The PDK used here is ASAP7 with modified .lib files: the timing, capacitance and power values were changed, while the .lef, .gds and wire RC files are unchanged. All results below are for the modified .lib, and differ from what the original PDK gives.

===== src/rtl/score_seg_display.sv =====
// Binary score -> BCD (sequential double-dabble) -> Basys3 4-digit multiplexed 7-seg driver.
// bcd lands 18 edges after a new score is captured; display outputs refresh once per digit slot.
module score_seg_display #(
  parameter int REFRESH_DIV = 100000,
  parameter bit BLANK_LZ    = 1'b1
) (
  input  logic        gm_clk,
  input  logic        gm_rst,
  input  logic [15:0] score,
  output logic [6:0]  seg,
  output logic        dp,
  output logic [3:0]  an,
  output logic [15:0] bcd,
  output logic        busy
);

  localparam int CW = (REFRESH_DIV > 1) ? $clog2(REFRESH_DIV) : 1;

  typedef enum logic [1:0] {S_IDLE, S_SHIFT, S_DONE} state_t;

  state_t         r_state;
  state_t         w_next;
  logic [15:0]    r_last_score;
  logic           r_ovf;
  logic [31:0]    r_shift;
  logic [31:0]    w_adj;
  logic [3:0]     r_iter;
  logic [15:0]    r_result;
  logic [15:0]    r_bcd;
  logic [CW-1:0]  r_ref_cnt;
  logic [1:0]     r_idx;
  logic [6:0]     r_seg;
  logic [3:0]     r_an;
  logic           r_dp;

  logic           w_changed;
  logic           w_sat;
  logic           w_busy;
  logic           w_load;
  logic           w_shift_en;
  logic           w_done;
  logic           w_wrap;
  logic [3:0]     w_digit;
  logic           w_blank;
  logic [6:0]     w_seg;

  assign w_changed = (score != r_last_score);
  assign w_sat     = (score > 16'd9999);

  function automatic logic [6:0] seg_decode(input logic [3:0] d);
    case (d)
      4'd0:    seg_decode = 7'h40;
      4'd1:    seg_decode = 7'h79;
      4'd2:    seg_decode = 7'h24;
      4'd3:    seg_decode = 7'h30;
      4'd4:    seg_decode = 7'h19;
      4'd5:    seg_decode = 7'h12;
      4'd6:    seg_decode = 7'h02;
      4'd7:    seg_decode = 7'h78;
      4'd8:    seg_decode = 7'h00;
      4'd9:    seg_decode = 7'h10;
      default: seg_decode = 7'h7F;
    endcase
  endfunction

  always_ff @(posedge gm_clk or posedge gm_rst) begin
    if (gm_rst) r_state <= S_IDLE;
    else        r_state <= w_next;
  end

  always_comb begin
    w_next = r_state;
    case (r_state)
      S_IDLE:  if (w_changed) w_next = S_SHIFT;
      S_SHIFT: if (r_iter == 4'd15) w_next = S_DONE;
      S_DONE:  w_next = S_IDLE;
      default: w_next = S_IDLE;
    endcase
  end

  always_comb begin
    w_busy     = 1'b0;
    w_load     = 1'b0;
    w_shift_en = 1'b0;
    w_done     = 1'b0;
    case (r_state)
      S_IDLE:  w_load = w_changed;
      S_SHIFT: begin w_busy = 1'b1; w_shift_en = 1'b1; end
      S_DONE:  begin w_busy = 1'b1; w_done = 1'b1; end
      default: ;
    endcase
  end

  // Add-3 correction on the four BCD nibbles before each shift.
  always_comb begin
    w_adj = r_shift;
    for (int i = 4; i < 8; i++) begin
      if (r_shift[i*4 +: 4] >= 4'd5) w_adj[i*4 +: 4] = r_shift[i*4 +: 4] + 4'd3;
    end
  end

  always_ff @(posedge gm_clk or posedge gm_rst) begin
    if (gm_rst) begin
      r_last_score <= 16'h0000;
      r_ovf        <= 1'b0;
      r_shift      <= 32'h0;
      r_iter       <= 4'd0;
      r_result     <= 16'h0000;
      r_bcd        <= 16'h0000;
    end else begin
      if (w_load) begin
        r_last_score <= score;
        r_ovf        <= w_sat;
        r_shift      <= {16'h0000, w_sat ? 16'd9999 : score};
        r_iter       <= 4'd0;
      end else if (w_shift_en) begin
        r_shift <= {w_adj[30:0], 1'b0};
        r_iter  <= r_iter + 4'd1;
      end
      if (w_done) r_result <= r_shift[31:16];
      r_bcd <= r_result;
    end
  end

  assign w_wrap  = (r_ref_cnt == CW'(REFRESH_DIV - 1));
  assign w_digit = r_bcd[{r_idx, 2'b00} +: 4];

  always_comb begin
    w_blank = 1'b0;
    case (r_idx)
      2'd1:    w_blank = (r_bcd[15:4] == 12'h000);
      2'd2:    w_blank = (r_bcd[15:8] == 8'h00);
      2'd3:    w_blank = (r_bcd[15:12] == 4'h0);
      default: w_blank = 1'b0;
    endcase
    w_seg = (BLANK_LZ && w_blank) ? 7'h7F : seg_decode(w_digit);
  end

  // seg/an/dp load together at the slot boundary so no digit ever sees another's segments.
  always_ff @(posedge gm_clk or posedge gm_rst) begin
    if (gm_rst) begin
      r_ref_cnt <= '0;
      r_idx     <= 2'd0;
      r_seg     <= 7'h7F;
      r_an      <= 4'hF;
      r_dp      <= 1'b1;
    end else begin
      r_ref_cnt <= w_wrap ? '0 : r_ref_cnt + CW'(1);
      if (w_wrap) begin
        r_idx <= r_idx + 2'd1;
        r_seg <= w_seg;
        r_an  <= ~(4'b0001 << r_idx);
        r_dp  <= ~((r_idx == 2'd0) && r_ovf);
      end
    end
  end

  assign seg  = r_seg;
  assign an   = r_an;
  assign dp   = r_dp;
  assign bcd  = r_bcd;
  assign busy = w_busy;

endmodule


===== config.mk =====
export PLATFORM = asap7
export DESIGN_NAME = score_seg_display
export DESIGN_NICKNAME = d
export VERILOG_FILES = /design/src/rtl/score_seg_display.sv
export SDC_FILE = /design/constraint.sdc
export NUM_CORES = 1
export LEC_CHECK = 0
export BC_NLDM_LIB_FILES = /design/modified/asap7sc7p5t_AO_RVT_FF_nldm_211120.lib /design/modified/asap7sc7p5t_INVBUF_RVT_FF_nldm_220122.lib /design/modified/asap7sc7p5t_OA_RVT_FF_nldm_211120.lib /design/modified/asap7sc7p5t_SIMPLE_RVT_FF_nldm_211120.lib /design/modified/asap7sc7p5t_SEQ_RVT_FF_nldm_220123.lib
export BUFFER_PORTS_ARGS = -buffer_cell BUFx2_ASAP7_75t_R
export CELL_PAD_IN_SITES_DETAIL_PLACEMENT = 1
export CELL_PAD_IN_SITES_GLOBAL_PLACEMENT = 2
export CORE_MARGIN = 0.75
export CORE_UTILIZATION = 40
export CORNER = BC
export DETAILED_ROUTE_END_ITERATION = 12
export PLACE_DENSITY_LB_ADDON = 0.1
export SYNTH_ARGS = -nofsm -noshare
export SYNTH_HDL_FRONTEND = slang
export SYNTH_SLANG_ARGS = --single-unit

===== constraint.sdc =====
# times in ps, capacitances in fF
create_clock -name gm_clk -period 606 [get_ports gm_clk]
set_input_delay 60.6 -clock gm_clk [delete_from_list [all_inputs] [get_ports gm_clk]]
set_output_delay 60.6 -clock gm_clk [all_outputs]
set_load 1 [all_outputs]

===== asap7_excerpts/config.mk =====
# From asap7/config.mk (excerpt)
# The design's config.mk overrides what is set with ?=.
export DONT_USE_CELLS          = *x1p*_ASAP7* *xp*_ASAP7*
export DONT_USE_CELLS          += SDF* ICG*
export IO_PLACER_H             ?= M4
export IO_PLACER_V             ?= M5
export PLACE_DENSITY ?= 0.60
export MIN_ROUTING_LAYER       ?= M2
export MIN_CLK_ROUTING_LAYER   ?= M4
export MAX_ROUTING_LAYER       ?= M7

===== asap7_excerpts/tech.lef =====
# From asap7/lef/asap7_tech_1x_201209.lef (excerpt)
LAYER M1
  TYPE ROUTING ;
  DIRECTION VERTICAL ;
  PITCH 0.036 ;
  WIDTH 0.018 ;
END M1
LAYER M2
  TYPE ROUTING ;
  DIRECTION HORIZONTAL ;
  WIDTH 0.018 ;
  PITCH 0.045 0.036 ;
END M2
LAYER M3
  TYPE ROUTING ;
  DIRECTION VERTICAL ;
  PITCH 0.036 ;
  WIDTH 0.018 ;
END M3
LAYER M4
  TYPE ROUTING ;
  DIRECTION HORIZONTAL ;
  PITCH 0.048 ;
  WIDTH 0.024 ;
END M4
LAYER M5
  TYPE ROUTING ;
  DIRECTION VERTICAL ;
  PITCH 0.048 ;
  WIDTH 0.024 ;
END M5
LAYER M6
  TYPE ROUTING ;
  DIRECTION HORIZONTAL ;
  PITCH 0.064 ;
  WIDTH 0.032 ;
END M6
LAYER M7
  TYPE ROUTING ;
  DIRECTION VERTICAL ;
  PITCH 0.064 ;
  WIDTH 0.032 ;
  TYPE ROUTING ;
  DIRECTION VERTICAL ;
END M7
# From asap7/lef/asap7sc7p5t_28_R_1x_220121a.lef (excerpt)
SITE asap7sc7p5t
  CLASS CORE ;
  SIZE 0.054 BY 0.270 ;
END asap7sc7p5t

===== asap7_excerpts/setRC.tcl =====
# From asap7/setRC.tcl (excerpt)
# kohm/um and fF/um, for estimates until the routed wires are extracted.
set_layer_rc -layer M2 -resistance 4.62311E-02 -capacitance 1.84542E-01
set_layer_rc -layer M3 -resistance 3.63251E-02 -capacitance 1.53955E-01
set_layer_rc -layer M4 -resistance 2.03083E-02 -capacitance 1.89434E-01
set_layer_rc -layer M5 -resistance 1.93005E-02 -capacitance 1.71593E-01
set_layer_rc -layer M6 -resistance 1.18619E-02 -capacitance 1.76146E-01
set_layer_rc -layer M7 -resistance 1.25311E-02 -capacitance 1.47030E-01
set_wire_rc -signal -resistance 3.23151E-02 -capacitance 1.73323E-01
set_wire_rc -clock -resistance 5.13971E-02 -capacitance 1.44549E-01

===== asap7_excerpts/modified/cells.lib =====
/* modified .lib: these are not the original PDK's values */
/* An excerpt, not the whole library; the values are the modified ones that the flow read. Cells:
   for some kinds of gate, the type with the most total area after synthesis of the first run. Some
   cells of the worst setup path after synthesis of the first run are included. Delay tables are
   given for some arcs of that path, cut to the rows and columns near its slews and loads. Where
   several tables fit an arc's edges, the slowest sets its delay; tables that set no delay on this
   path are left out. Further tables are examples, with their first few index points only. Units and
   nominal conditions, the same in each file, are given once. Everything else is left out. */
/* /design/modified/asap7sc7p5t_AO_RVT_FF_nldm_211120.lib (modified) */
library (asap7sc7p5t_AO_RVT_FF_nldm_211120) {
  delay_model : table_lookup;
  capacitive_load_unit (1,ff);
  leakage_power_unit : "1pW";
  time_unit : "1ps";
  voltage_unit : "1V";
  nom_voltage : 0.77;
  lu_table_template (delay_template_7x7_x1) {
    variable_1 : input_net_transition;
    variable_2 : total_output_net_capacitance;
  }
  cell (AO21x1_ASAP7_75t_R) {
    area : 0.08748;
    leakage_power () {
      value : 55.7703;
    }
    pin (Y) {
      direction : output;
      function : "(A1 * A2) + (B)";
    }
    pin (A1) {
      direction : input;
      capacitance : 0.489806;
    }
    pin (A2) {
      direction : input;
      capacitance : 0.500997;
    }
    pin (B) {
      direction : input;
      capacitance : 0.501226;
    }
  }
  cell (AO21x2_ASAP7_75t_R) {
    area : 0.10206;
    pin (Y) {
      direction : output;
      function : "(A1 * A2) + (B)";
      timing () {
        related_pin : "B";
        timing_sense : positive_unate;
        timing_type : combinational;
        when : "(!A1 * A2)";
        cell_fall (delay_template_7x7_x1) {
          index_1 ("10, 20");
          index_2 ("1.44, 2.88");
          values ( \
            "35.9082, 40.5435", \
            "40.0921, 44.6954" \
          );
        }
      }
    }
    pin (A1) {
      direction : input;
      capacitance : 0.489512;
    }
    pin (A2) {
      direction : input;
      capacitance : 0.502091;
    }
    pin (B) {
      direction : input;
      capacitance : 0.502291;
    }
  }
}
/* /design/modified/asap7sc7p5t_INVBUF_RVT_FF_nldm_220122.lib (modified) */
library (asap7sc7p5t_INVBUF_RVT_FF_nldm_211120) {
  lu_table_template (delay_template_7x7_x1) {
    variable_1 : input_net_transition;
    variable_2 : total_output_net_capacitance;
  }
  cell (BUFx2_ASAP7_75t_R) {
    area : 0.0729;
    leakage_power () {
      value : 33.9217;
    }
    pin (Y) {
      direction : output;
      function : "A";
      timing () {
        related_pin : "A";
        timing_sense : positive_unate;
        timing_type : combinational;
        cell_rise (delay_template_7x7_x1) {
          index_1 ("5, 10, 20");
          index_2 ("1.44, 2.88, 5.76");
          values ( \
            "23.0994, 27.2624, 34.6444", \
            "25.875, 30.0274, 37.4139", \
            "30.7939, 34.9204, 42.2881" \
          );
        }
      }
    }
    pin (A) {
      direction : input;
      capacitance : 0.438552;
    }
  }
  cell (INVx1_ASAP7_75t_R) {
    area : 0.04374;
    leakage_power () {
      value : 23.8098;
    }
    pin (Y) {
      direction : output;
      function : "!A";
      timing () {
        related_pin : "A";
        timing_sense : negative_unate;
        timing_type : combinational;
        cell_rise (delay_template_7x7_x1) {
          index_1 ("5, 10, 20");
          index_2 ("0.72, 1.44");
          values ( \
            "8.59726, 11.8663", \
            "11.0438, 14.6499", \
            "14.5062, 19.2962" \
          );
        }
      }
    }
    pin (A) {
      direction : input;
      capacitance : 0.526461;
    }
  }
}
/* /design/modified/asap7sc7p5t_OA_RVT_FF_nldm_211120.lib (modified) */
library (asap7sc7p5t_OA_RVT_FF_nldm_211120) {
  lu_table_template (delay_template_7x7_x1) {
    variable_1 : input_net_transition;
    variable_2 : total_output_net_capacitance;
  }
  power_lut_template (power_template_7x7_x1) {
    variable_1 : input_transition_time;
    variable_2 : total_output_net_capacitance;
  }
  cell (OA211x2_ASAP7_75t_R) {
    area : 0.11664;
    pin (Y) {
      direction : output;
      function : "(A1 * B * C) + (A2 * B * C)";
      timing () {
        related_pin : "A2";
        timing_sense : positive_unate;
        timing_type : combinational;
        cell_fall (delay_template_7x7_x1) {
          index_1 ("20, 40");
          index_2 ("1.44, 2.88");
          values ( \
            "37.5295, 41.4584", \
            "45.4793, 49.3759" \
          );
        }
      }
    }
    pin (A1) {
      direction : input;
      capacitance : 0.465403;
    }
    pin (A2) {
      direction : input;
      capacitance : 0.49056;
    }
    pin (B) {
      direction : input;
      capacitance : 0.375835;
    }
    pin (C) {
      direction : input;
      capacitance : 0.384644;
    }
  }
  cell (OA21x2_ASAP7_75t_R) {
    area : 0.10206;
    leakage_power () {
      value : 94.7144;
    }
    pin (Y) {
      direction : output;
      function : "(A1 * B) + (A2 * B)";
      internal_power () {
        related_pin : "B";
        when : "(!A1 * A2)";
        rise_power (power_template_7x7_x1) {
          index_1 ("5, 10, 20");
          index_2 ("1.44, 2.88");
          values ( \
            "0.218889, 0.229019", \
            "0.212941, 0.222399", \
            "0.208147, 0.214914" \
          );
        }
      }
    }
    pin (A1) {
      direction : input;
      capacitance : 0.531787;
    }
    pin (A2) {
      direction : input;
      capacitance : 0.557701;
    }
    pin (B) {
      direction : input;
      capacitance : 0.547236;
    }
  }
}
/* /design/modified/asap7sc7p5t_SIMPLE_RVT_FF_nldm_211120.lib (modified) */
library (asap7sc7p5t_SIMPLE_RVT_FF_nldm_250407) {
  lu_table_template (delay_template_7x7) {
    variable_1 : input_net_transition;
    variable_2 : total_output_net_capacitance;
  }
  power_lut_template (power_template_7x7) {
    variable_1 : input_transition_time;
    variable_2 : total_output_net_capacitance;
  }
  cell (AND4x1_ASAP7_75t_R) {
    area : 0.10206;
    cell_leakage_power : 40.1603;
    leakage_power () {
      value : 40.1603;
    }
    pin (Y) {
      direction : output;
      function : "(A * B * C * D)";
      timing () {
        related_pin : "A";
        timing_sense : positive_unate;
        timing_type : combinational;
        cell_rise (delay_template_7x7) {
          index_1 ("5, 10, 20");
          index_2 ("0.72, 1.44");
          values ( \
            "21.3184, 24.55", \
            "22.6149, 25.845", \
            "25.5171, 28.7325" \
          );
        }
      }
    }
    pin (A) {
      direction : input;
      capacitance : 0.499768;
    }
    pin (B) {
      direction : input;
      capacitance : 0.466533;
    }
    pin (C) {
      direction : input;
      capacitance : 0.465204;
    }
    pin (D) {
      direction : input;
      capacitance : 0.478843;
    }
  }
  cell (MAJx2_ASAP7_75t_R) {
    area : 0.13122;
    cell_leakage_power : 70.163;
    leakage_power () {
      value : 70.163;
    }
    pin (Y) {
      direction : output;
      function : "(A * B) + (A * C) + (B * C)";
      timing () {
        related_pin : "A";
        timing_sense : positive_unate;
        timing_type : combinational;
        cell_rise (delay_template_7x7) {
          index_1 ("5, 10, 20");
          index_2 ("1.44, 2.88");
          values ( \
            "26.9607, 31.1319", \
            "29.3039, 33.4687", \
            "33.9391, 38.0915" \
          );
        }
      }
    }
    pin (A) {
      direction : input;
      capacitance : 0.613883;
    }
    pin (B) {
      direction : input;
      capacitance : 1.16315;
    }
    pin (C) {
      direction : input;
      capacitance : 1.00167;
    }
  }
  cell (NAND2x1_ASAP7_75t_R) {
    area : 0.08748;
    cell_leakage_power : 54.0369;
    leakage_power () {
      value : 54.0369;
    }
    pin (Y) {
      direction : output;
      function : "(!A) + (!B)";
      timing () {
        related_pin : "A";
        timing_sense : negative_unate;
        timing_type : combinational;
        cell_rise (delay_template_7x7) {
          index_1 ("5, 10");
          index_2 ("0.72, 1.44, 2.88");
          values ( \
            "13.4936, 16.9775, 23.7498", \
            "16.3455, 19.8503, 26.6686" \
          );
        }
      }
      internal_power () {
        related_pin : "B";
        rise_power (power_template_7x7) {
          index_1 ("5, 10, 20");
          index_2 ("0.72, 1.44");
          values ( \
            "0.243452, 0.266172", \
            "0.222043, 0.241755", \
            "0.214474, 0.226266" \
          );
        }
      }
    }
    pin (A) {
      direction : input;
      capacitance : 1.14372;
    }
    pin (B) {
      direction : input;
      capacitance : 1.14538;
    }
  }
  cell (NOR2x1_ASAP7_75t_R) {
    area : 0.08748;
    cell_leakage_power : 31.1936;
    leakage_power () {
      value : 31.1936;
    }
    pin (Y) {
      direction : output;
      function : "(!A * !B)";
      timing () {
        related_pin : "A";
        timing_sense : negative_unate;
        timing_type : combinational;
        cell_rise (delay_template_7x7) {
          index_1 ("5, 10");
          index_2 ("0.72, 1.44, 2.88");
          values ( \
            "9.81613, 12.5491, 17.8944", \
            "11.5793, 14.3995, 19.7716" \
          );
        }
      }
    }
    pin (A) {
      direction : input;
      capacitance : 0.926024;
    }
    pin (B) {
      direction : input;
      capacitance : 0.938561;
    }
  }
  cell (OR3x1_ASAP7_75t_R) {
    area : 0.08748;
    cell_leakage_power : 44.4121;
    leakage_power () {
      value : 44.4121;
    }
    pin (Y) {
      direction : output;
      function : "(A) + (B) + (C)";
      timing () {
        related_pin : "B";
        timing_sense : positive_unate;
        timing_type : combinational;
        cell_fall (delay_template_7x7) {
          index_1 ("20, 40");
          index_2 ("2.88, 5.76");
          values ( \
            "39.2522, 49.1635", \
            "44.259, 54.3496" \
          );
        }
      }
    }
    pin (A) {
      direction : input;
      capacitance : 0.509882;
    }
    pin (B) {
      direction : input;
      capacitance : 0.478286;
    }
    pin (C) {
      direction : input;
      capacitance : 0.504089;
    }
  }
  cell (OR5x1_ASAP7_75t_R) {
    area : 0.11664;
    pin (Y) {
      direction : output;
      function : "(A) + (B) + (C) + (D) + (E)";
      timing () {
        related_pin : "A";
        timing_sense : positive_unate;
        timing_type : combinational;
        cell_fall (delay_template_7x7) {
          index_1 ("10, 20, 40");
          index_2 ("0.72, 1.44, 2.88, 5.76");
          values ( \
            "34.5991, 38.8627, 45.7646, 57.1613", \
            "37.9621, 42.2247, 49.1119, 60.5033", \
            "44.6555, 48.9948, 55.9088, 67.2937" \
          );
        }
      }
    }
    pin (A) {
      direction : input;
      capacitance : 0.442525;
    }
    pin (B) {
      direction : input;
      capacitance : 0.407533;
    }
    pin (C) {
      direction : input;
      capacitance : 0.40597;
    }
    pin (D) {
      direction : input;
      capacitance : 0.406286;
    }
    pin (E) {
      direction : input;
      capacitance : 0.438086;
    }
  }
  cell (TIEHIx1_ASAP7_75t_R) {
    area : 0.04374;
    cell_leakage_power : 0.544853;
    leakage_power () {
      value : 0.544853;
    }
    pin (H) {
      direction : output;
      function : "1";
    }
  }
  cell (XOR2x2_ASAP7_75t_R) {
    area : 0.16038;
    cell_leakage_power : 58.3564;
    leakage_power () {
      value : 58.3564;
    }
    pin (Y) {
      direction : output;
      function : "(A * !B) + (!A * B)";
      timing () {
        related_pin : "A";
        timing_sense : non_unate;
        timing_type : combinational;
        cell_rise (delay_template_7x7) {
          index_1 ("5, 10");
          index_2 ("1.44, 2.88, 5.76");
          values ( \
            "28.8692, 32.1002, 37.6002", \
            "30.703, 33.9391, 39.4381" \
          );
        }
      }
    }
    pin (A) {
      direction : input;
      capacitance : 1.04562;
    }
    pin (B) {
      direction : input;
      capacitance : 1.13583;
    }
  }
}
/* /design/modified/asap7sc7p5t_SEQ_RVT_FF_nldm_220123.lib (modified) */
library (asap7sc7p5t_SEQ_RVT_FF_nldm_220123) {
  lu_table_template (delay_template_7x7) {
    variable_1 : input_net_transition;
    variable_2 : total_output_net_capacitance;
  }
  power_lut_template (passive_power_template_7x1) {
    variable_1 : input_transition_time;
  }
  cell (DFFASRHQNx1_ASAP7_75t_R) {
    area : 0.37908;
    leakage_power () {
      value : 72.455;
    }
    pin (QN) {
      direction : output;
      function : "IQN";
      timing () {
        related_pin : "CLK";
        timing_sense : non_unate;
        timing_type : rising_edge;
        cell_fall (delay_template_7x7) {
          index_1 ("5, 10");
          index_2 ("2.88, 5.76");
          values ( \
            "57.0431, 68.7957", \
            "58.9193, 70.6684" \
          );
        }
      }
    }
    pin (CLK) {
      direction : input;
      capacitance : 0.402522;
      internal_power () {
        when : "(!D * !RESETN * !SETN * !QN)";
        rise_power (passive_power_template_7x1) {
          index_1 ("5, 10");
          values ( \
            "0.22077, 0.217576" \
          );
        }
      }
    }
    pin (D) {
      direction : input;
      capacitance : 0.498743;
    }
    pin (RESETN) {
      direction : input;
      capacitance : 0.642327;
    }
    pin (SETN) {
      direction : input;
      capacitance : 0.931568;
    }
    ff (IQN,IQNN) {
      clear : "!SETN";
      clocked_on : "CLK";
      next_state : "!D";
      preset : "!RESETN";
    }
  }
}

# results with the modified .lib
; Use of the excerpt's cells after synthesis of the first run
[synth_cells_by_type]
columns = lib_cell, n, total_area_um2
row1 = DFFASRHQNx1, 118, 44.731
row2 = NAND2x1, 56, 4.899
row3 = OA21x2, 48, 4.899
row4 = INVx1, 88, 3.849
row5 = XOR2x2, 22, 3.528
row6 = BUFx2, 39, 2.843
row7 = AO21x1, 32, 2.799
row8 = OR3x1, 20, 1.750
row9 = OA211x2, 14, 1.633
row10 = NOR2x1, 16, 1.400
row11 = AND4x1, 13, 1.327
row12 = OR5x1, 2, 0.233
row13 = MAJx2, 1, 0.131
row14 = AO21x2, 1, 0.102
row15 = TIEHIx1, 1, 0.044
row16 = types not in the excerpt (21), 110, 12.801
row17 = all cells, 581, 86.970

; Cell delays on the worst setup path before layout of the first run
; OpenSTA, ideal clock, no wires.
[synth_path_start]
path_type = register -> register
launch_clock_arrival_ps = 0.0
[synth_arcs]
columns = lib_cell, arc, edges, input_transition_ps, load_cap_fF, arc_delay_ps
row1 = DFFASRHQNx1, CLK->QN, rise->fall, 0.0, 3.55, 57.9
row2 = OR5x1, A->Y, fall->fall, 36.6, 2.42, 52.5
row3 = OR3x2, C->Y, fall->fall, 27.5, 3.46, 42.9
row4 = OR3x1, B->Y, fall->fall, 20.8, 3.05, 40.0
row5 = OR4x1, D->Y, fall->fall, 27.2, 2.56, 47.2
row6 = OA211x2, A2->Y, fall->fall, 26.3, 0.50, 37.5
row7 = AO21x2, B->Y, fall->fall, 12.5, 0.50, 33.9
[synth_path_end]
arrival_time_ps = 312.0
required_time_ps = 598.1
path_slack_ps = 286.1

# results with the modified .lib
==> run metrics, run 1 <==
global-route wire length before repair between 2000 and 3000 um; share of layout cells above drive strength 1 30.63%; First-pass DRT Iterations 4; pre-CTS setup slack roughly 96 ps; Crit path arrival time roughly 460 ps; async set-or-reset flop fraction in the synthesized netlist 100.0%; IO Count between 40 and 50; Reg2Reg Depth 5; FF-to-FF Start r_state[1]; vias per cell roughly 6.6; Synth area leader DFFASRHQNx1; slowest CP cell DFFASRHQNx1; hold_sp score[9]; Core Box Area approximately 210 um^2; register bit count reported by yosys 118; crit path capture type primary output; die height 16.25 um; port bufs 46; Avg Cell Area, Syn about 0.15 um^2; Critical Path Start Type flop; required time worst endpoint between 500 and 600 ps; CTS tree done; grt ovf 0; setup slack after layout approximately 86 ps; vias in the first global route around 5500; die area around 260 um^2; leak pwr roughly 26 nW; final wirelength around 1700 um; Clock Path Buffers 2; Site Rows 54; total CTS buffers 17; total setup buffers inserted after CTS 0; DRC Markers 0; Clk Latency, worst-skew pair 110 ps; run status finished, final reports clean; Commonest cells post-synth 118 x DFFASRHQNx1, 88 x INVx1, 56 x NAND2x1; Resize count post-CTS 0; gr usage total about 8%; CP Cell Sequence INVx1, BUFx3, NAND2x1, NAND2x1, BUFx2; vias between 5000 and 6000; clock slew at reported path FFs approximately 21 ps; MaxCap Viol Count 0; Worst Hold Class in -> reg; Tmin final 519.8 ps; largest net degree at the start of global routing 66; Period Utilization, post-route a little under nine tenths; Total Neg Setup Slack 0 ps; Slew Limit Headroom roughly 30%; Reg2Reg Setup Slack around 89 ps; antenna cells 0; Routed WL per cell about 1.9 um; hold-critical path depth 3; register area share after synthesis approximately half; Setup Skew just under 9 ps; Synth Flop Type DFFASRHQNx1; CTS Hold Bufs 16; synth top area cells DFFASRHQNx1 51%, NAND2x1 5.6%, OA21x2 5.6%, INVx1 4.4%, XOR2x2 4.1%; 1st-iter DRT viols between 150 and 200; Yosys top cell area share 51.43%; Synth cell types 36; DR WL M4 slightly below 100 um; Fmax approximately 1900 MHz; VDD IR max around 0.0019 V; RSZ-0062 raised after global routing false; PD cells between 9000 and 10000 nW/um^2; Worst Hold End r_last_score[9]; most frequent CP cell NAND2x1; M3 wire len 882 um; fin util a little under half; Final Power around 1000 uW; fin nets around 760; CTS root buffer BUFx4; Routability Congestion ~0.55; cells after synthesis 581; Initial Util between 40% and 50%; Final Max Tran Viols 0; Die X about 16 um; synthesis-to-layout area growth 16.58%; Worst Tran Pin Value 224.1 ps; Final Hold Fails 0; setup violators final 0; Mapped Area between 80 and 90 um^2; top-count cell post-synth DFFASRHQNx1; dpl hpwl around 1100 um; CP peak stage delay 89 ps; Max H-tree Level 4; crit-path max FO 24; Yosys warnings 1; RR Endpoint r_shift[2]; hold slack between 8 and 9 ps; Final ANT Viol Nets 0; WS Path Type reg -> out; DRT M2 WL 631 um; Sink Count 118
==> layout make-up <==
| class | instances | area, um^2 |
|---|---|---|
| Fill cell | 1364 | 112.8 |
| Sequential cell | 118 | 44.73 |
| Multi-Input combinational cell | 328 | 34.88 |
| Tie cell | 118 | 5.161 |
| Timing Repair Buffer | 66 | 4.913 |
| Inverter | 90 | 3.995 |
| Clock buffer | 19 | 3.601 |
| Tap cell | 108 | 3.149 |
| Clock inverter | 12 | 0.9623 |
==> power by group <==
group	total (mW)	internal [mW]	switching [mW]	leakage, nW
logic	0.417	0.223	0.194	18.7
clock network	0.219	0.111	0.109	1.82
registers	0.360	0.270	0.0896	5.04
total	0.996	0.604	0.392	25.5
==> registers in the layout, summed over array words and instances, names as in the netlist <==
name,flops
an,4
bcd,16
dp,1
r_idx,2
r_iter,4
r_last_score,16
r_ovf,1
r_ref_cnt,17
r_result,16
r_shift,32
r_state,2
seg,7
==> routing by layer <==
layer | share of wire [%] | vias up | global-route usage [%]
M1 | - | 2139 | -
M2 | 38 | 3244 | 17.33
M3 | 53 | 244 | 17.19
M4 | 5.9 | 51 | 2.399
M5 | 2.3 | 0 | 2.167
M6 | 0 | 0 | 0
M7 | 0 | - | 0
==> logic make-up after synthesis <==
logic type                 after synthesis  synth area share, %
DFF                                    118                51.43
AOI/OAI and AO/OA                      143                18.24
other                                    1              0.05029
buffers and inverters                  134                8.433
xor gates and xnor gates                31                5.717
adders and majority gates                1               0.1509
and+or+nand+nor                        153                15.98
==> critical path, delay by kind of cell (launching register included) <==
kind          cells  cell delay, ps
buf+inv           3             117
simple gates      2             137
flops             1              89
==> layout by cell type, fill, tap and decap left out, drive strengths merged, types with 2 or more instances in the layout <==
master,instances
DFFASRHQN,118
TIEHI,118
INV,102
BUF,85
NAND2,56
OA21,48
AO21,33
XOR2,22
OR3,21
NOR2,16
AND2,15
OA211,14
AND4,13
OAI21,13
OA33,12
AND3,12
OR4,11
AO32,9
XNOR2,9
AOI22,4
OAI22,4
OR2,4
AND5,3
AO221,2
OR5,2
==> per-stage QoR <==
stage | area [um^2] | std cells
floorplan | 92.09 | 698
global placement | 95.59 | 811
detailed placement | 95.59 | 811
CTS | 101.3 | 858
global route | 101.4 | 859
finish | 101.4 | 859
==> how the worst max path moves through the flow <==
stage	from	to	slack, ps	cells after the start
after global placement	r_state[1]	r_shift[1]	97	5
after detailed placement	r_state[1]	r_shift[3]	96	5
final	r_state[0]	busy	86	5
after CTS	r_state[0]	busy	86	5
after floorplan	gm_rst	an[0]	100	1
after global routing	r_state[1]	r_shift[1]	56	5
Power figures use the tool's default switching activity.
==> run 2, diff against run 1 <==
--- a/config.mk
+++ b/config.mk
@@ -10,7 +10,7 @@
 export CELL_PAD_IN_SITES_DETAIL_PLACEMENT = 1
 export CELL_PAD_IN_SITES_GLOBAL_PLACEMENT = 2
 export CORE_MARGIN = 0.75
-export CORE_UTILIZATION = 40
+export CORE_UTILIZATION = 42
 export CORNER = BC
 export DETAILED_ROUTE_END_ITERATION = 12
 export PLACE_DENSITY_LB_ADDON = 0.1
# results with the modified .lib
==> run 2 against run 1 <==
  * Sequential power hardly changed
  * Die area is 4.3% lower
  * Final area is 0.36% lower
  * Setup slack worse by 8.5 ps
  * Critical path depth stayed put
  * Power is 1.2% lower
  * First-iteration DRC count is 9.6% higher
  * Highest routed layer unchanged
==> run metrics, run 2 (same netlist as run 1, synthesis figures left out) <==
run status finished, final reports clean (unchanged); Critical Path Start Type flop (unchanged); Seq pwr share 36.6% (was 36.1%); die area 252.5 um^2 (was 263.9 um^2); Total Neg Setup Slack 0 ps (unchanged); gr usage total 8.293% (was 8.024%); CTS root buffer BUFx4 (unchanged); Worst Tran Pin Value 233.6 ps (was 224.1 ps); Reg2Reg Depth 5 (unchanged); VDD IR max 0.002416 V (was 0.001908 V); PD cells 9743 nW/um^2 (was 9823 nW/um^2); Final ANT Viol Nets 0 (unchanged); dpl hpwl 1142 um (was 1145 um); port bufs 46 (unchanged); Placed Cells incl. Taps 809 (was 811); Reg2Reg Setup Slack 78 ps (was 89 ps); Slew Limit Headroom 27.00% (was 29.96%); final wirelength 1614 um (was 1652 um); Sink Count 118 (unchanged); synthesis-to-layout area growth 16.16% (was 16.58%); Clk Latency, worst-skew pair 105 ps (was 110 ps); global-route wire length before repair 2666 um (was 2700 um); die height 15.89 um (was 16.25 um); Final Hold Fails 0 (unchanged); antenna cells 0 (unchanged); vias in the first global route 5544 (was 5523); RR Endpoint r_shift[2] (unchanged); Pint 600.4 uW (was 604.0 uW); Comb pwr share 42.4% (was 41.8%); clock slew at reported path FFs 19 ps (was 21 ps); 1st-iter DRT viols 172 (was 157); Core Box Area 205.5 um^2 (was 214.2 um^2); total CTS buffers 17 (unchanged); crit path capture type flop (was primary output); fin nets 756 (was 757); grt ovf 0 (unchanged); RSZ-0062 raised after global routing false (unchanged); max reg flops 32 (unchanged); CTS tree done (unchanged); DRC Markers 0 (unchanged); fin util 49.15% (was 47.34%); sequential standard cell area 44.73 um^2 (unchanged); Routability Congestion 0.5668 (was 0.5477); Fmax 1893 MHz (was 1924 MHz); Sw Ratio 39.00% (was 39.35%); Net Switching 383.8 uW (was 391.9 uW); vias per cell 6.501 (was 6.610); WS Path Type reg -> reg (was reg -> out); IO Count 47 (unchanged); Final Max Tran Viols 0 (unchanged); required time worst endpoint 692 ps (was 545 ps); largest net degree at the start of global routing 65 (was 66); fill count 1340 (was 1364); Final Non-Filler Cells 855 (was 859); leak pwr 25.35 nW (was 25.53 nW); Worst Hold Class in -> async (was in -> reg); Period Utilization, post-route 87.19% (was 85.78%); vias 5558 (was 5678); Max H-tree Level 4 (unchanged); Tmin final 528.4 ps (was 519.8 ps); share of layout cells above drive strength 1 30.44% (was 30.63%); FF-to-FF Start r_state[1] (unchanged); biggest regs r_shift: 32 flops, r_ref_cnt: 17 flops (unchanged); area of the multi-input gates 34.88 um^2 (unchanged); Die X 15.89 um (was 16.25 um); Clock Path Buffers 2 (unchanged); setup violators final 0 (unchanged); Most flops, register r_shift (unchanged); crit-path max FO 54 (was 24); Crit path arrival time 615 ps (was 459 ps); clock network power share 21.0% (was 22.0%); MaxCap Viol Count 0 (unchanged); Setup Skew 5.449 ps (was 8.893 ps); Initial Util 42.31% (was 40.61%); Routed WL per cell 1.888 um (was 1.923 um); First-pass DRT Iterations 4 (unchanged); commonest non-fill, non-tap cells in the layout 118 x DFFASRHQNx1, 118 x TIEHIx1, 87 x INVx1, 64 x BUFx2, 56 x NAND2x1 (was 118 x DFFASRHQNx1, 118 x TIEHIx1, 87 x INVx1, 63 x BUFx2, 56 x NAND2x1); Site Rows 53 (was 54)
## run 2: changes by cell type in the layout (fill, tap and decap cells not counted), sizes merged
cell / change
INV: -2
## run 2: worst max path at each step
stage                           from         end  depth (start not counted)  slack [ps]
after floorplan               gm_rst       an[0]                          1         100
after global placement    r_state[1]  r_shift[2]                          5         101
after detailed placement  r_state[1]  r_shift[2]                          5          91
after CTS                 r_state[0]        busy                          5          72
after global routing      r_state[0]        busy                          5          48
final                     r_state[1]  r_shift[2]                          5          78
## run 2: final cells by class
type | count | area share (%)
clock buffer | 20 | 3.594
clock inverter | 10 | 0.6927
inverter | 90 | 3.954
multi-input combinational | 328 | 34.52
sequential | 118 | 44.28
tap | 106 | 3.060
tie | 118 | 5.109
timing repair buffer | 65 | 4.791
## run 2: power groups by stage
| stage | Combinational [mW] | Clock (mW) | Sequential, mW |
|---|---|---|---|
| finish | 0.417 | 0.207 | 0.360 |
| floorplan | 0.391 | 0 | 0.341 |
| CTS | 0.418 | 0.213 | 0.361 |
| global placement | 0.407 | 0 | 0.362 |
| detailed placement | 0.416 | 0 | 0.365 |
| global route | 0.443 | 0.222 | 0.368 |
## run 2: stage by stage
stage | worst slack [ps] | total power [mW] | hold slack [ps] | area [um^2]
2_1_floorplan | 100.1 | 0.7319 | 42.50 | 92.09
3_3_place_gp | 101.0 | 0.7686 | 44.46 | 95.53
3_5_place_dp | 91.24 | 0.7809 | 44.46 | 95.53
4_1_cts | 71.84 | 0.9918 | 6.679 | 101.0
5_1_grt | 48.12 | 1.033 | 3.002 | 101.0
6_report | 77.63 | 0.9843 | 4.224 | 101.0
## run 2: timing repair
item,4_1_cts,5_1_grt
setup buffers,0,0
hold buffers,16,0
gates resized for setup,0,0
hold endpoints to repair,16,0
## run 2: critical path, stage by stage, from the launching register on
cell	delay, ps
DFFASRHQNx1	105
INVx1	20
BUFx3	50
OR3x2	103
NAND2x1	162
OA21x2	49
## run 2: routing by layer
metal / global-route usage [%] / up-vias / wire [um]
M7: 0 / - / 0
M3: 18.58 / 183 / 875
M6: 0 / 0 / 0
M1: - / 2136 / -
M4: 1.813 / 45 / 74
M2: 17.58 / 3194 / 624
M5: 2.282 / 0 / 39
==> run 3, diff against run 2 <==
--- a/config.mk
+++ b/config.mk
@@ -9,7 +9,7 @@
 export BUFFER_PORTS_ARGS = -buffer_cell BUFx2_ASAP7_75t_R
 export CELL_PAD_IN_SITES_DETAIL_PLACEMENT = 1
 export CELL_PAD_IN_SITES_GLOBAL_PLACEMENT = 2
-export CORE_MARGIN = 0.75
+export CORE_MARGIN = 1
 export CORE_UTILIZATION = 42
 export CORNER = BC
 export DETAILED_ROUTE_END_ITERATION = 12
# results with the modified .lib
==> run 3 against run 2 <==
  * Maximum frequency decreased by 2.4%
  * Worst hold slack improved by 5.1 ps
  * Power increased by 1.7%
  * Die area increased by 6.4%
  * Sequential power about the same
  * Global-route usage decreased by 0.67 points
  * Count of clock-buffer cells in the layout decreased by 2
  * Non-clock buffer count increased by 1
  * Routed wire length decreased by 0.56%
  * Clock skew about the same
==> run metrics, run 3 (same netlist as run 1, synthesis figures left out) <==
run status finished, final reports clean (unchanged); Worst Hold Class in -> reg (was in -> async); Max H-tree Level 4 (unchanged); grt ovf 0 (unchanged); fin util 50.59% (was 49.15%); required time worst endpoint 693 ps (was 692 ps); slowest CP cell NAND2x1 (unchanged); biggest regs r_shift: 32 flops, r_ref_cnt: 17 flops (unchanged); total setup buffers inserted after CTS 0 (unchanged); Resize count post-CTS 0 (unchanged); Worst Tran Pin Value 226.7 ps (was 233.6 ps); CP peak stage delay 165 ps (was 162 ps); DRT M2 WL 614 um (was 624 um); gr usage total 7.621% (was 8.293%); die height 16.39 um (was 15.89 um); dpl hpwl 1126 um (was 1142 um); die area 268.6 um^2 (was 252.5 um^2); PD cells 9852 nW/um^2 (was 9743 nW/um^2); Final ANT Viol Nets 0 (unchanged); First-pass DRT Iterations 4 (unchanged); global-route wire length before repair 2624 um (was 2666 um); Final Hold Fails 0 (unchanged); Critical Path Start Type flop (unchanged); VDD IR max 0.002100 V (was 0.002416 V); setup violators final 0 (unchanged); Clk Latency, worst-skew pair 106 ps (was 105 ps); port bufs 46 (unchanged); commonest non-fill, non-tap cells in the layout 118 x DFFASRHQNx1, 118 x TIEHIx1, 87 x INVx1, 63 x BUFx2, 56 x NAND2x1 (was 118 x DFFASRHQNx1, 118 x TIEHIx1, 87 x INVx1, 64 x BUFx2, 56 x NAND2x1); Fmax 1848 MHz (was 1893 MHz); largest net degree at the start of global routing 62 (was 65); FF-to-FF Start r_state[1] (unchanged); fill count 1315 (was 1340); area of the multi-input gates 34.88 um^2 (unchanged); Site Rows 52 (was 53); Core Box Area 200.9 um^2 (was 205.5 um^2); vias in the first global route 5399 (was 5544); DRC Markers 0 (unchanged); M3 wire len 846 um (was 875 um); Die X 16.39 um (was 15.89 um); share of layout cells above drive strength 1 30.72% (was 30.44%); antenna cells 0 (unchanged); Slew Limit Headroom 29.17% (was 27.00%); leak pwr 25.68 nW (was 25.35 nW); Clock Path Buffers 2 (unchanged); Routability Congestion 0.5790 (was 0.5668); fin nets 757 (was 756); Reg2Reg Setup Slack 65 ps (was 78 ps); Initial Util 43.29% (was 42.31%); Tmin final 541.1 ps (was 528.4 ps); CTS root buffer BUFx4 (unchanged); Most flops, register r_shift (unchanged); Final Max Tran Viols 0 (unchanged); crit path capture type flop (unchanged); WS Path Type reg -> reg (unchanged); Worst Hold End r_last_score[0]; max reg flops 32 (unchanged); RR Endpoint r_shift[2] (unchanged); synthesis-to-layout area growth 16.86% (was 16.16%); Period Utilization, post-route 89.29% (was 87.19%); hold-critical path depth 3; sequential standard cell area 44.73 um^2 (unchanged); CP Cell Sequence INVx1, BUFx3, OR3x2, NAND2x1, OA21x2 (unchanged); hold_sp score[0]; crit path buf inv count 2 (unchanged); IO Count 47 (unchanged); Routed WL per cell 1.875 um (was 1.888 um); RSZ-0062 raised after global routing false (unchanged); Largest delay share family, worst path simple AND/OR/NAND/NOR gates (unchanged); crit-path max FO 54 (unchanged); 1st-iter DRT viols 203 (was 172); final wirelength 1605 um (was 1614 um); Total Neg Setup Slack 0 ps (unchanged); Setup Skew 5.399 ps (was 5.449 ps); DR WL M4 85 um (was 74 um); MaxCap Viol Count 0 (unchanged); vias 5632 (was 5558); vias per cell 6.579 (was 6.501); Reg2Reg Depth 5 (unchanged); clock slew at reported path FFs 20 ps (was 19 ps); Sink Count 118 (unchanged); total CTS buffers 17 (unchanged); Crit path arrival time 628 ps (was 615 ps); CTS tree done (unchanged)
## run 3: final cells by class
class	count	share of cell area [%]
flip-flops and latches	118	44.01
multi-input cells	328	34.31
tie cells	118	5.078
repair buffers	66	4.834
inverters	90	3.931
clock buffers	18	3.428
well taps	104	2.984
clock inverters	14	1.420
## run 3: worst max-delay path by stage
stage	start	endpoint	slack, ps	depth (start not counted)
final	r_state[1]	r_shift[2]	65	5
after CTS	r_state[0]	busy	80	5
after global routing	r_state[0]	busy	49	5
after floorplan	gm_rst	an[0]	100	1
after detailed placement	r_state[1]	r_shift[2]	93	5
after global placement	r_state[1]	r_shift[2]	98	5
## run 3: what timing repair did
| item | CTS | global route |
|---|---|---|
| setup endpoints to repair | 0 | 0 |
| hold endpoints to repair | 16 | 1 |
| hold buffers | 16 | 1 |
## run 3: through the flow
step	cells	power (mW)	hold WS, ps	setup WS [ps]	cell area [um^2]
final	856	1.001	9.289	64.91	101.6
after global routing	856	1.049	3.713	48.60	101.6
after CTS	855	1.008	3.587	79.86	101.6
after detailed placement	807	0.7784	44.62	92.78	95.47
after global placement	807	0.7696	44.32	97.90	95.47
after floorplan	698	0.7319	42.50	100.1	92.09
## run 3: tightest hold or removal path: stages
cell and delay [ps]:
BUFx2 19, BUFx2 28, OA21x2 25
## run 3: power breakdown
part | total (mW) | internal, mW | switching, mW
clock network | 0.226 | 0.113 | 0.114
registers | 0.359 | 0.270 | 0.0884
logic | 0.416 | 0.223 | 0.193
## run 3: metal layers
metal	track usage (%)	share of wire [%]
M2	16.31	38
M6	0	0
M5	2.819	3.7
M4	1.816	5.3
M3	16.23	53
M7	0	0
